--- config.mk ---
export PLATFORM = ihp-sg13g2
export DESIGN_NAME = timex_paging_ctrl
export DESIGN_NICKNAME = d
export VERILOG_FILES = /design/src/rtl/timex_if_pkg.sv /design/src/rtl/timex_bus_sync.sv /design/src/rtl/timex_paging_ctrl.sv
export SDC_FILE = /design/constraint.sdc
export NUM_CORES = 1
export LEC_CHECK = 0
export BUFFER_PORTS_ARGS = -buffer_cell sg13g2_buf_2
export CAP_MARGIN = 40
export CORE_UTILIZATION = 50
export CTS_CLUSTER_DIAMETER = 30
export CTS_CLUSTER_SIZE = 8
export DETAILED_ROUTE_END_ITERATION = 10
export PLACE_DENSITY = 0.81
export SLEW_MARGIN = 30
export SYNTH_ARGS = -nofsm -noshare
export SYNTH_HDL_FRONTEND = slang
export SYNTH_SLANG_ARGS = --single-unit
--- constraint.sdc ---
create_clock -name clk -period 5.5 [get_ports clk]
set_clock_uncertainty 0.15 [all_clocks]
set_input_delay 1.375 -clock clk [delete_from_list [all_inputs] [get_ports clk]]
set_output_delay 1.375 -clock clk [all_outputs]
set_load 0.05 [all_outputs]
--- src/rtl/timex_if_pkg.sv ---
// Shared types, control-register layout and default decode constants for the
// Timex FDD paging controller.
package timex_if_pkg;

    typedef enum logic {
        PG_OUT = 1'b0,
        PG_IN  = 1'b1
    } page_state_t;

    localparam int CTRL_TRAP_EN = 0;
    localparam int CTRL_FORCE   = 1;
    localparam int CTRL_RAM_WP  = 2;

    localparam logic [7:0] CTRL_RESET   = 8'h01;
    localparam logic [7:0] CTRL_WR_MASK = 8'h07;

    localparam logic [31:0] DEF_TRAP_ADDRS = 32'h0008_0000;
    localparam logic [15:0] DEF_PO_ADDR    = 16'h0604;
    localparam logic [15:0] DEF_PO_MASK    = 16'hFFFC;
    localparam logic [7:0]  DEF_DATA_PORT  = 8'h3F;
    localparam logic [7:0]  DEF_CTRL_PORT  = 8'h3E;
    localparam logic [7:0]  DEF_IO_MASK    = 8'h3F;

    function automatic logic io_match(input logic [7:0] addr,
                                      input logic [7:0] port,
                                      input logic [7:0] mask);
        return ((addr & mask) == (port & mask));
    endfunction

endpackage

--- src/rtl/timex_bus_sync.sv ---
// Multi-stage synchroniser for asynchronous active-low bus strobes, with
// rise/fall detection on the final stage.
module timex_bus_sync #(
    parameter int STAGES = 2,
    parameter int WIDTH  = 3
) (
    input  logic             clk,
    input  logic             rst,
    input  logic [WIDTH-1:0] async_in,
    output logic [WIDTH-1:0] sync_out,
    output logic [WIDTH-1:0] fall,
    output logic [WIDTH-1:0] rise
);

    logic [STAGES-1:0][WIDTH-1:0] stage_q;
    logic [STAGES-1:0][WIDTH-1:0] stage_d;
    logic [WIDTH-1:0]             last_q;
    logic [WIDTH-1:0]             last_d;

    // Shift chain; last_q holds the previous final-stage value for edge detection.
    always_comb begin
        stage_d[0] = async_in;
        for (int i = 1; i < STAGES; i++) begin
            stage_d[i] = stage_q[i-1];
        end
        last_d = stage_q[STAGES-1];
    end

    // Strobes idle high, so reset to all ones: no spurious edge leaves reset.
    always_ff @(posedge clk or posedge rst) begin
        if (rst) begin
            stage_q <= '1;
            last_q  <= '1;
        end else begin
            stage_q <= stage_d;
            last_q  <= last_d;
        end
    end

    assign sync_out = stage_q[STAGES-1];
    assign fall     = last_q & ~stage_q[STAGES-1];
    assign rise     = ~last_q & stage_q[STAGES-1];

endmodule

--- src/rtl/timex_paging_ctrl.sv ---
// Timex FDD paging/decode controller: synchronised bus sampling, trap/page-out
// FSM, CPU control register and combinational chip-select/I-O decode.
module timex_paging_ctrl
    import timex_if_pkg::*;
#(
    parameter int                      SYNC_STAGES = 2,
    parameter int                      NUM_TRAPS   = 2,
    parameter logic [16*NUM_TRAPS-1:0] TRAP_ADDRS  = DEF_TRAP_ADDRS,
    parameter logic [15:0]             PO_ADDR     = DEF_PO_ADDR,
    parameter logic [15:0]             PO_MASK     = DEF_PO_MASK,
    parameter logic [7:0]              DATA_PORT   = DEF_DATA_PORT,
    parameter logic [7:0]              CTRL_PORT   = DEF_CTRL_PORT,
    parameter logic [7:0]              IO_MASK     = DEF_IO_MASK
) (
    input  logic        clk,
    input  logic        rst,
    input  logic [15:0] a,
    input  logic        n_mreq,
    input  logic        n_iorq,
    input  logic        n_rd,
    input  logic        n_wr,
    input  logic        n_m1,
    input  logic [7:0]  d_in,
    output logic [7:0]  d_out,
    output logic        d_oe,
    output logic        n_zx_romcs,
    output logic        n_rom_cs,
    output logic        n_ram_cs,
    output logic        ls273_stb,
    output logic        n_ls244,
    output logic        paged,
    output logic        trap_pulse
);

    logic [2:0] async_s;
    logic [2:0] sync_s;
    logic [2:0] fall_s;
    logic [2:0] rise_s;

    assign async_s = {n_wr, n_iorq, n_mreq};

    timex_bus_sync #(
        .STAGES(SYNC_STAGES),
        .WIDTH (3)
    ) u_bus_sync (
        .clk     (clk),
        .rst     (rst),
        .async_in(async_s),
        .sync_out(sync_s),
        .fall    (fall_s),
        .rise    (rise_s)
    );

    logic mreq_fall_s;
    logic mreq_rise_s;
    logic iowr_n_s;
    logic iowr_fall_s;
    logic unused_sync_s;

    assign mreq_fall_s   = fall_s[0];
    assign mreq_rise_s   = rise_s[0];
    assign iowr_n_s      = sync_s[1] | sync_s[2];
    assign unused_sync_s = ^{sync_s[0], fall_s[2:1], rise_s[2:1]};

    page_state_t state_q, state_d;
    logic [15:0] cyc_addr_q, cyc_addr_d;
    logic        cyc_m1_q, cyc_m1_d;
    logic [7:0]  ctrl_q, ctrl_d;
    logic        iowr_prev_q, iowr_prev_d;
    logic        trap_pulse_q, trap_pulse_d;

    assign iowr_fall_s = iowr_prev_q & ~iowr_n_s;

    logic ctrl_match_s;
    logic data_match_s;

    assign ctrl_match_s = io_match(a[7:0], CTRL_PORT, IO_MASK);
    assign data_match_s = io_match(a[7:0], DATA_PORT, IO_MASK);

    // Address and M1 are captured at the start of the cycle; the FSM acts on them at its end.
    always_comb begin
        cyc_addr_d  = cyc_addr_q;
        cyc_m1_d    = cyc_m1_q;
        iowr_prev_d = iowr_n_s;
        if (mreq_fall_s) begin
            cyc_addr_d = a;
            cyc_m1_d   = n_m1;
        end else begin
            cyc_addr_d = cyc_addr_q;
            cyc_m1_d   = cyc_m1_q;
        end
    end

    // Control register write from the CPU on the synchronised I/O write edge.
    always_comb begin
        ctrl_d = ctrl_q;
        if (iowr_fall_s && ctrl_match_s) begin
            ctrl_d = d_in & CTRL_WR_MASK;
        end else begin
            ctrl_d = ctrl_q;
        end
    end

    logic [NUM_TRAPS-1:0] trap_hit_vec_s;

    for (genvar i = 0; i < NUM_TRAPS; i++) begin : g_trap
        assign trap_hit_vec_s[i] = (cyc_addr_q == TRAP_ADDRS[16*i +: 16]);
    end

    logic po_hit_s;
    logic m1_trap_s;
    logic m1_po_s;
    logic force_s;

    assign po_hit_s  = ((cyc_addr_q & PO_MASK) == (PO_ADDR & PO_MASK));
    assign m1_trap_s = mreq_rise_s & ~cyc_m1_q & ctrl_q[CTRL_TRAP_EN] & (|trap_hit_vec_s);
    assign m1_po_s   = mreq_rise_s & ~cyc_m1_q & po_hit_s;
    assign force_s   = ctrl_q[CTRL_FORCE];

    // Page FSM: each state only looks at its own exit condition, which gives the required priority.
    always_comb begin
        state_d      = state_q;
        trap_pulse_d = 1'b0;
        case (state_q)
            PG_OUT: begin
                if (force_s || m1_trap_s) begin
                    state_d      = PG_IN;
                    trap_pulse_d = 1'b1;
                end else begin
                    state_d = PG_OUT;
                end
            end
            PG_IN: begin
                if (!force_s && m1_po_s) begin
                    state_d = PG_OUT;
                end else begin
                    state_d = PG_IN;
                end
            end
            default: begin
                state_d = PG_OUT;
            end
        endcase
    end

    // State and control registers.
    always_ff @(posedge clk or posedge rst) begin
        if (rst) begin
            state_q      <= PG_OUT;
            cyc_addr_q   <= 16'h0000;
            cyc_m1_q     <= 1'b1;
            ctrl_q       <= CTRL_RESET;
            iowr_prev_q  <= 1'b1;
            trap_pulse_q <= 1'b0;
        end else begin
            state_q      <= state_d;
            cyc_addr_q   <= cyc_addr_d;
            cyc_m1_q     <= cyc_m1_d;
            ctrl_q       <= ctrl_d;
            iowr_prev_q  <= iowr_prev_d;
            trap_pulse_q <= trap_pulse_d;
        end
    end

    logic mem_act_s;
    logic io_act_s;
    logic ram_wr_block_s;

    // Decode uses the raw bus so selects track the current access with no sync delay.
    assign mem_act_s      = ~rst & ~n_mreq & paged;
    assign io_act_s       = ~rst & ~n_iorq;
    assign ram_wr_block_s = ctrl_q[CTRL_RAM_WP] & ~n_wr;

    assign paged      = (state_q == PG_IN);
    assign trap_pulse = trap_pulse_q;
    assign d_out      = ctrl_q;
    assign n_zx_romcs = ~paged;
    assign n_rom_cs   = ~(mem_act_s & (a[15:13] == 3'b000));
    assign n_ram_cs   = ~(mem_act_s & (a[15:13] == 3'b001) & ~ram_wr_block_s);
    assign ls273_stb  = io_act_s & ~n_wr & data_match_s;
    assign n_ls244    = ~(io_act_s & ~n_rd & data_match_s);
    assign d_oe       = io_act_s & ~n_rd & ctrl_match_s;

endmodule
==> reports/qor.txt, run 1 <==
status - complete, no violations
R2R setup slack - 4.13 ns
Worst slew margin - 89.2%
GRT Total Usage - 5.56%
Detail Route Antenna Nets - 0
most common cell after layout, fill and taps aside - buf_2
clk root buf - buf_2
Mean Syn Cell Area - 22.3 sq um
Final Cycle Share - 69.4%
Final Wtd Congestion - 0.529
Setup CP Type - primary input to output pin
CTS HTree Levels - 3
Critical Path AT - 2.29 ns
Least-Margin Pin Slew - 0.271 ns
cell taking the most area after synthesis - dfrbpq_1
Slowest cell on crit path - buf_1
clk slew on worst S/H paths - 0.04 ns
synth-to-layout area growth - 19.7%
DR iter-0 viols - 64
sequential cell area fraction in the yosys report - 65.2%
Sinks on Clock Net - 30
Clk pwr share - 17.3%
Fmax achieved - 262 MHz
residual DRC count - 0
Synth cell types - 21
largest net degree at the start of global routing - 9
top-area cell type share of the netlist area - 65.2%
initial antenna violation count - 0
CP dominant cell by count - buf_2
Post-Syn Area - 2260 sq um
multi-input combinational cell area - 675 sq um
io pins - 47
cell leakage power - 0.112 uW
Mapped Cells - 101
Initial Util - 52.6%
final setup fails - 0
Final Power - 460 uW
final hold vios - 0
Startpoint Class - primary input
Die H - 102 um
switching fraction of total power - 18.7%
register bit total from synthesis - 30
sequential share of power - 71.3%
critical path buffer and inverter count - 4
diodes inserted - 0
vias - 850
core area - 4290 sq um
WL per Instance - 25.4 um
Post-layout nets - 183
most frequent cells in the layout - buf_2 (45), dfrbpq_1 (30), mux2_1 (19), inv_1 (11), buf_1 (7)
Power per Cell Area - 170 nW/um^2
CTS resizes - 0
Synth area leaders - dfrbpq_1 (65%), mux2_1 (15%), nor4_1 (2.9%), inv_1 (2.2%), and2_1 (2.0%)
synth warn - 1
largest delay contributor family on the critical path - buffers and inverters
share of cells above drive strength 1 - 30.3%
port buffer count - 36
post-detail-place hpwl - 3120 um
grt total ovfl - 0
row cnt - 17
worst skew pair latency - 0.22 ns
first-pass GRT wire length - 6050 um
WP data required - 3.97 ns
switching power total - 85.8 uW
number of max-fanout violations in the final report - 0
max cap viols - 0
Cell Chain, Critical Path - buf_2 -> inv_1 -> buf_1 -> and4_1 -> nand2_1 -> or3_1 -> buf_2
Clock Tree Buf Depth - 2
WHS - 0.0487 ns
setup TNS - 0 ns
CTS tree - done
max-slew violations - 0
CTS Buf Count - 9
die area - 10,400 sq um
Die W - 102 um
vias in the first global route - 933
Max stage delay on crit path - 0.20 ns
P_int - 374 uW
worst-path maximum fanout - 7
Via-to-Cell Ratio - 5.59
RSZ-0062 raised after global routing - no
Combinational Power Share - 11.3%
Final min period - 3.82 ns
Crit. End Element - output pin
DR pass1 iterations - 4
Sequential Area - 1470 sq um
worst hold path class - flop to flop
# fillers - 226
Tap Cells - 0
Post-Route WL - 3870 um
cts hold-fix bufs - 0
setup bufs post-CTS - 0
Max IR drop VDD - 1.38 mV
==> worst reg2reg max path: cells and delay by family, from the launching register on <==
family | cells | stage delay (ns)
AND/OR/NAND/NOR | 1 | 0.20
multiplexers | 1 | 0.21
buffers and inverters | 2 | 0.49
flip-flops | 1 | 0.20
==> cells in the mapped netlist <==
| cell | count |
|---|---|
| or3_1 | 1 |
| nand3_1 | 1 |
| and2_1 | 5 |
| nor4_1 | 6 |
| nor3_1 | 1 |
| mux2_1 | 19 |
| buf_2 | 2 |
| nand2b_1 | 1 |
| and2_2 | 1 |
| dfrbpq_1 | 30 |
| inv_1 | 9 |
| and3_1 | 1 |
| nor2_1 | 5 |
| a22oi_1 | 1 |
| tielo | 1 |
| a21oi_1 | 2 |
| nand2_1 | 5 |
| nor2b_1 | 2 |
| buf_1 | 5 |
| nand4_1 | 2 |
| and4_1 | 1 |
==> final cells by class <==
| cell class | count | share of cell area [%] |
|---|---|---|
| Sequential cell | 30 | 54.4 |
| Multi-Input combinational cell | 54 | 25.0 |
| Timing Repair Buffer | 43 | 14.0 |
| Clock buffer | 9 | 3.02 |
| Inverter | 9 | 1.81 |
| Tie cell | 5 | 1.34 |
| Clock inverter | 2 | 0.403 |
==> cells by family after synthesis <==
| group | Yosys count | synth area share, % |
|---|---|---|
| AOI/OAI and AO/OA | 3 | 1.29 |
| buffers and inverters | 16 | 4.59 |
| DFF | 30 | 65.2 |
| muxes | 19 | 15.3 |
| other | 1 | 0.322 |
| and+or+nand+nor | 32 | 13.4 |
==> sequential cells by signal (all words and copies together) (netlist names), 3 cells and up <==
| signal | cells |
|---|---|
| cyc_addr_q | 16 |
| d_out | 3 |
| u_bus_sync.stage_d | 3 |
| u_bus_sync.sync_out | 3 |
==> worst paths after layout <==
kind	start	end	depth (start not counted)
max in group asynchronous	rst	cyc_addr_q[9]$_DFFE_PP0P_	5
worst min register to register	u_bus_sync.stage_d[4]$_DFF_PP1_	u_bus_sync.sync_out[1]$_DFF_PP1_	0
min in group asynchronous	rst	u_bus_sync.stage_d[3]$_DFF_PP1_	2
worst min-delay path	u_bus_sync.stage_d[4]$_DFF_PP1_	u_bus_sync.sync_out[1]$_DFF_PP1_	0
worst max register to register	u_bus_sync.sync_out[0]$_DFF_PP1_	cyc_addr_q[15]$_DFFE_PP0P_	4
worst max-delay path	rst	n_ls244	7
==> metrics by stage <==
stage | utilization, % | cell area [sq um] | setup slack, ns | cells
after global placement | 60.8 | 2610 | 1.70 | 141
final | 63.0 | 2700 | 1.68 | 152
after detailed placement | 60.8 | 2610 | 1.67 | 141
after floorplan | - | 2280 | 1.17 | 105
after CTS | 63.0 | 2700 | 1.67 | 152
after global routing | 63.0 | 2700 | 1.60 | 152
==> power by group through the flow <==
stage               combinational [uW]  clock (uW)  sequential [uW]
CTS                               52.4        81.8              328
floorplan                         30.7           0              334
global placement                  50.5           0              331
finish                            52.1        79.8              328
global route                      56.2        90.9              330
detailed placement                51.9           0              332
==> metal layers <==
metal / routed length, um / global-route usage, %
Metal2: 2090 / 15.1
Metal3: 1660 / 8.08
Metal4: 108 / 0
Metal5: 0 / 0
No activity file was read; power rests on OpenSTA's default activity.
==> inputs of run 2 (changes only) <==
--- a/config.mk
+++ b/config.mk
@@ -5,13 +5,14 @@
 export SDC_FILE = /design/constraint.sdc
 export NUM_CORES = 1
 export LEC_CHECK = 0
+export ABC_AREA = 1
 export BUFFER_PORTS_ARGS = -buffer_cell sg13g2_buf_2
 export CAP_MARGIN = 40
 export CORE_UTILIZATION = 50
 export CTS_CLUSTER_DIAMETER = 30
 export CTS_CLUSTER_SIZE = 8
 export DETAILED_ROUTE_END_ITERATION = 10
-export PLACE_DENSITY = 0.81
+export PLACE_DENSITY = 0.8
 export SLEW_MARGIN = 30
 export SYNTH_ARGS = -nofsm -noshare
 export SYNTH_HDL_FRONTEND = slang
==> constraint.sdc (replaced) <==
create_clock -name clk -period 3.92 [get_ports clk]
set_clock_uncertainty 0.15 [all_clocks]
set_input_delay 0.98 -clock clk [delete_from_list [all_inputs] [get_ports clk]]
set_output_delay 0.98 -clock clk [all_outputs]
set_load 0.05 [all_outputs]
==> reports/qor.txt, run 2 <==
Post-Syn Area - 2350 sq um
Via-to-Cell Ratio - 5.19
Largest register FFs - 16
DR pass1 iterations - 4
Final Wtd Congestion - 0.549
DR WL Metal3 - 1950 um
setup bufs post-CTS - 0
final setup fails - 0
Worst Hold End - u_bus_sync.sync_out[0]$_DFF_PP1_
io pins - 47
port buffer count - 36
Metal4 Routed Length - 47 um
largest delay contributor family on the critical path - simple AND/OR/NAND/NOR gates
Tap Cells - 0
post-detail-place hpwl - 3400 um
WP data required - 2.79 ns
grt total ovfl - 0
Power per Cell Area - 238 nW/um^2
Worst slew margin - 91.2%
reg2reg start - u_bus_sync.last_q[0]$_DFF_PP1_
cell taking the most area after synthesis - dfrbpq_1
critical path buffer and inverter count - 2
worst skew pair latency - 0.22 ns
first-pass GRT wire length - 6590 um
Crit. End Element - output pin
Die W - 104 um
Min-Delay Startpoint - u_bus_sync.stage_d[3]$_DFF_PP1_
Reg2Reg Depth - 4
initial antenna violation count - 0
ys flop type - dfrbpq_1
Synth top cells by count - dfrbpq_1 (30), nand2_1 (22), inv_1 (13), nor2_1 (13), mux2_1 (12)
Max stage delay on crit path - 0.16 ns
Clock Tree Buf Depth - 2
CTS resizes - 0
synth warn - 1
vias in the first global route - 1,029
most common cell after layout, fill and taps aside - buf_2
clk root buf - buf_2
reg2reg end - cyc_addr_q[8]$_DFFE_PP0P_
Slowest cell on crit path - buf_2
Post-layout nets - 208
Post-Route WL - 4080 um
row cnt - 17
R2R setup slack - 2.74 ns
CTS Buf Count - 9
clk slew on worst S/H paths - 0.05 ns
Critical Path AT - 1.71 ns
Worst Hold Path Cells - 0
die area - 10,700 sq um
Routed Metal2 length - 2090 um
residual DRC count - 0
top-area cell type share of the netlist area - 62.6%
register bit total from synthesis - 30
cts hold-fix bufs - 0
worst hold path class - flop to flop
Final min period - 2.84 ns
Fmax achieved - 352 MHz
WL per Instance - 23.1 um
DR iter-0 viols - 39
Detail Route Antenna Nets - 0
Cell Chain, Critical Path - buf_2 -> nand2_2 -> nor2_2 -> nand3_1 -> nor2_1 -> nand3_1 -> nor2_1 -> buf_2
cell leakage power - 0.116 uW
number of max-fanout violations in the final report - 0
Synth cell types - 18
Startpoint Class - primary input
Initial Util - 53.6%
Max IR drop VDD - 1.80 mV
Sinks on Clock Net - 30
most frequent cells in the layout - buf_2 (45), dfrbpq_1 (30), nand2_1 (22), inv_1 (15), nor2_1 (13)
CTS HTree Levels - 3
# fillers - 219
max-slew violations - 0
core area - 4380 sq um
GRT Total Usage - 5.83%
final hold vios - 0
Die H - 104 um
CTS tree - done
largest net degree at the start of global routing - 9
setup TNS - 0 ns
synth-to-layout area growth - 18.8%
Least-Margin Pin Slew - 0.220 ns
diodes inserted - 0
Final Power - 662 uW
top-count cell post-synth - dfrbpq_1
Mapped Cells - 126
share of cells above drive strength 1 - 28.8%
max cap viols - 0
vias - 918
worst-path maximum fanout - 2
sequential cell area fraction in the yosys report - 62.6%
Mean Syn Cell Area - 18.6 sq um
Most flops, register - cyc_addr_q
Setup CP Type - primary input to output pin
status - complete, no violations
Final Cycle Share - 72.4%
RSZ-0062 raised after global routing - no
Synth area leaders - dfrbpq_1 (63%), mux2_1 (9.3%), nand2_1 (6.8%), nor2_1 (4.0%), nand3_1 (3.5%)
[run 2: area by class of cell]
type	count	area, sq um	area share, %
multi-input cells	74	733	26.3
clock inverters	2	10.9	0.391
clock buffers	9	81.6	2.93
flip-flops and latches	30	1470	52.7
inverters	14	78.0	2.80
tie cells	5	36.3	1.30
repair buffers	43	377	13.5
[run 2: layer usage]
layer	up-vias	GRT usage, %	share of wire (%)
Metal1	516	-	-
Metal2	398	14.3	51
Metal3	4	9.57	48
Metal4	0	0	1.2
Metal5	-	0	0
[run 2: kinds of logic (layout without fill, tap and decap cells)]
| group | after synthesis | after routing | share of synthesized area [%] |
|---|---|---|---|
| multiplexers | 12 | 12 | 9.28 |
| buffers and inverters | 21 | 68 | 5.80 |
| flip-flops | 30 | 30 | 62.6 |
| AND/OR/NAND/NOR | 56 | 56 | 19.6 |
| AO/OA/AOI/OAI | 6 | 6 | 2.32 |
| other | 1 | 5 | 0.309 |
[run 2: worst max path at each step]
stage | startpoint | slack, ns | depth (start not counted) | to
after CTS | a[2] | 1.08 | 8 | ls273_stb
after floorplan | rst | 0.77 | 4 | n_ram_cs
after global routing | a[2] | 1.01 | 8 | ls273_stb
after detailed placement | a[2] | 1.08 | 8 | ls273_stb
final | a[2] | 1.08 | 8 | ls273_stb
after global placement | a[2] | 1.12 | 8 | ls273_stb
[run 2: power breakdown]
group / internal (uW) / switching [uW]
combinational: 32.7 / 53.2
clock: 46.5 / 66.0
sequential: 450 / 14.0
[run 2: through the flow]
| stage | utilization (%) | hold slack (ns) | instances | instance area [sq um] | worst slack [ns] |
|---|---|---|---|---|---|
| after floorplan | - | 0.0336 | 130 | 2380 | 0.773 |
| after global placement | 61.5 | 0.0347 | 166 | 2690 | 1.12 |
| after detailed placement | 61.5 | 0.0342 | 166 | 2690 | 1.08 |
| after CTS | 63.6 | 0.0480 | 177 | 2790 | 1.08 |
| after global routing | 63.6 | 0.0538 | 177 | 2790 | 1.01 |
| final | 63.6 | 0.0438 | 177 | 2790 | 1.08 |
==> inputs of run 3 (changes only) <==
--- a/config.mk
+++ b/config.mk
@@ -5,14 +5,14 @@
 export SDC_FILE = /design/constraint.sdc
 export NUM_CORES = 1
 export LEC_CHECK = 0
-export ABC_AREA = 1
+export ABC_AREA = 0
 export BUFFER_PORTS_ARGS = -buffer_cell sg13g2_buf_2
 export CAP_MARGIN = 40
-export CORE_UTILIZATION = 50
+export CORE_UTILIZATION = 45
 export CTS_CLUSTER_DIAMETER = 30
 export CTS_CLUSTER_SIZE = 8
 export DETAILED_ROUTE_END_ITERATION = 10
-export PLACE_DENSITY = 0.8
+export PLACE_DENSITY = 0.77
 export SLEW_MARGIN = 30
 export SYNTH_ARGS = -nofsm -noshare
 export SYNTH_HDL_FRONTEND = slang
==> constraint.sdc (replaced) <==
create_clock -name clk -period 2.3 [get_ports clk]
set_clock_uncertainty 0.15 [all_clocks]
set_input_delay 0.575 -clock clk [delete_from_list [all_inputs] [get_ports clk]]
set_output_delay 0.575 -clock clk [all_outputs]
set_load 0.05 [all_outputs]
==> reports/qor.txt, run 3 (synthesis gave the netlist of run 1 again) <==
Max IR drop VDD - 1.99 mV
max-slew violations - 0
first-pass GRT wire length - 6570 um
final hold vios - 0
Initial Util - 47.3%
worst-path maximum fanout - 2
Final Wtd Congestion - 0.508
Worst slew margin - 88.4%
Tap Cells - 0
Detail Route Antenna Nets - 0
cts hold-fix bufs - 0
Largest register FFs - 16
status - complete, no violations
port buffer count - 36
die area - 11,200 sq um
DR iter-0 viols - 36
Max stage delay on crit path - 0.19 ns
GRT Total Usage - 5.67%
sequential share of power - 67.0%
Clock Tree Buf Depth - 2
Clk pwr share - 22.2%
io pins - 47
clk root buf - buf_4
switching fraction of total power - 18.0%
clk slew on worst S/H paths - 0.04 ns
vias - 850
share of cells above drive strength 1 - 32.5%
Slowest cell on crit path - and4_1
final setup fails - 0
core area - 4770 sq um
Fmax achieved - 491 MHz
grt total ovfl - 0
row cnt - 18
CTS resizes - 0
CP dominant cell by count - buf_2
switching power total - 211 uW
CTS HTree Levels - 3
Metal4 Routed Length - 63 um
Startpoint Class - primary input
Power per Cell Area - 425 nW/um^2
WL per Instance - 27.2 um
CTS Buf Count - 9
cell leakage power - 0.139 uW
Critical Path AT - 1.31 ns
Via-to-Cell Ratio - 5.63
residual DRC count - 0
DR WL Metal3 - 1570 um
RSZ-0062 raised after global routing - no
most common cell after layout, fill and taps aside - buf_2
vias in the first global route - 960
initial antenna violation count - 0
diodes inserted - 0
WP data required - 1.57 ns
Post-layout nets - 182
DR pass1 iterations - 4
largest net degree at the start of global routing - 9
P_int - 963 uW
Combinational Power Share - 10.8%
Post-Route WL - 4110 um
Die W - 106 um
Final min period - 2.04 ns
worst hold path class - flop to flop
Final Cycle Share - 88.6%
Most flops, register - cyc_addr_q
Sinks on Clock Net - 30
Crit. End Element - output pin
CTS tree - done
Setup CP Type - primary input to output pin
Least-Margin Pin Slew - 0.290 ns
most frequent cells in the layout - buf_2 (36), dfrbpq_1 (30), mux2_1 (19), inv_1 (10), buf_4 (9)
post-detail-place hpwl - 3360 um
synth-to-layout area growth - 22.4%
number of max-fanout violations in the final report - 0
setup bufs post-CTS - 0
worst skew pair latency - 0.21 ns
Routed Metal2 length - 2480 um
setup TNS - 0 ns
WHS - 0.0464 ns
Die H - 106 um
max cap viols - 0
Cell Chain, Critical Path - buf_2 -> and2_1 -> and4_1 -> nand2_1 -> or3_1 -> buf_2
-- run 3: final cells by class --
cell class                 instances  area, sq um
fill                             264         2010
sequential                        30         1470
multi-input combinational         54          693
timing repair buffer              42          370
clock buffer                       9          131
inverter                           9         50.8
tie                                5         36.3
clock inverter                     2         10.9
-- run 3: stage by stage --
stage          std cells  area [sq um]  utilization, %  setup WS, ns  total power [uW]
4_1_cts              151          2760            57.9         0.270              1190
3_3_place_gp         140          2620            54.9         0.304               913
2_1_floorplan        105          2300               -         0.101               872
6_report             151          2760            57.9         0.263              1170
3_5_place_dp         140          2620            54.9         0.276               920
5_1_grt              151          2760            57.9         0.181              1220
-- run 3: final timing paths --
kind                            cells after the start  slack, ns                                to                        startpoint
min in group asynchronous                           2       0.46   u_bus_sync.stage_d[3]$_DFF_PP1_                               rst
worst max register to register                      3       1.10         cyc_addr_q[4]$_DFFE_PP0P_  u_bus_sync.sync_out[0]$_DFF_PP1_
worst max-delay path                                6       0.26                           n_ls244                              a[3]
max in group asynchronous                           5       0.74              d_out[0]$_DFFE_PP1P_                               rst
worst min register to register                      0       0.05  u_bus_sync.sync_out[0]$_DFF_PP1_   u_bus_sync.stage_d[3]$_DFF_PP1_
worst min-delay path                                0       0.05  u_bus_sync.sync_out[0]$_DFF_PP1_   u_bus_sync.stage_d[3]$_DFF_PP1_
-- run 3: metal layers --
layer / GRT usage [%] / up-vias / part of all wire [%]
Metal3: 7.91 / 13 / 38
Metal1: - / 456 / -
Metal4: 0 / 0 / 1.5
Metal2: 15.8 / 381 / 60
Metal5: 0 / - / 0
-- run 3: worst max-delay path: cells and delay by family --
| kind | cells | cell delay (ns) |
|---|---|---|
| and+or+nand+nor | 4 | 0.54 |
| buffers and inverters | 2 | 0.20 |
-- run 3: power by group through the flow --
stage	Sequential, uW	Combinational, uW	Clock, uW
after floorplan	798	73.5	0
after global placement	791	122	0
after detailed placement	794	126	0
after CTS	787	127	272
after global routing	792	138	290
final	787	127	261
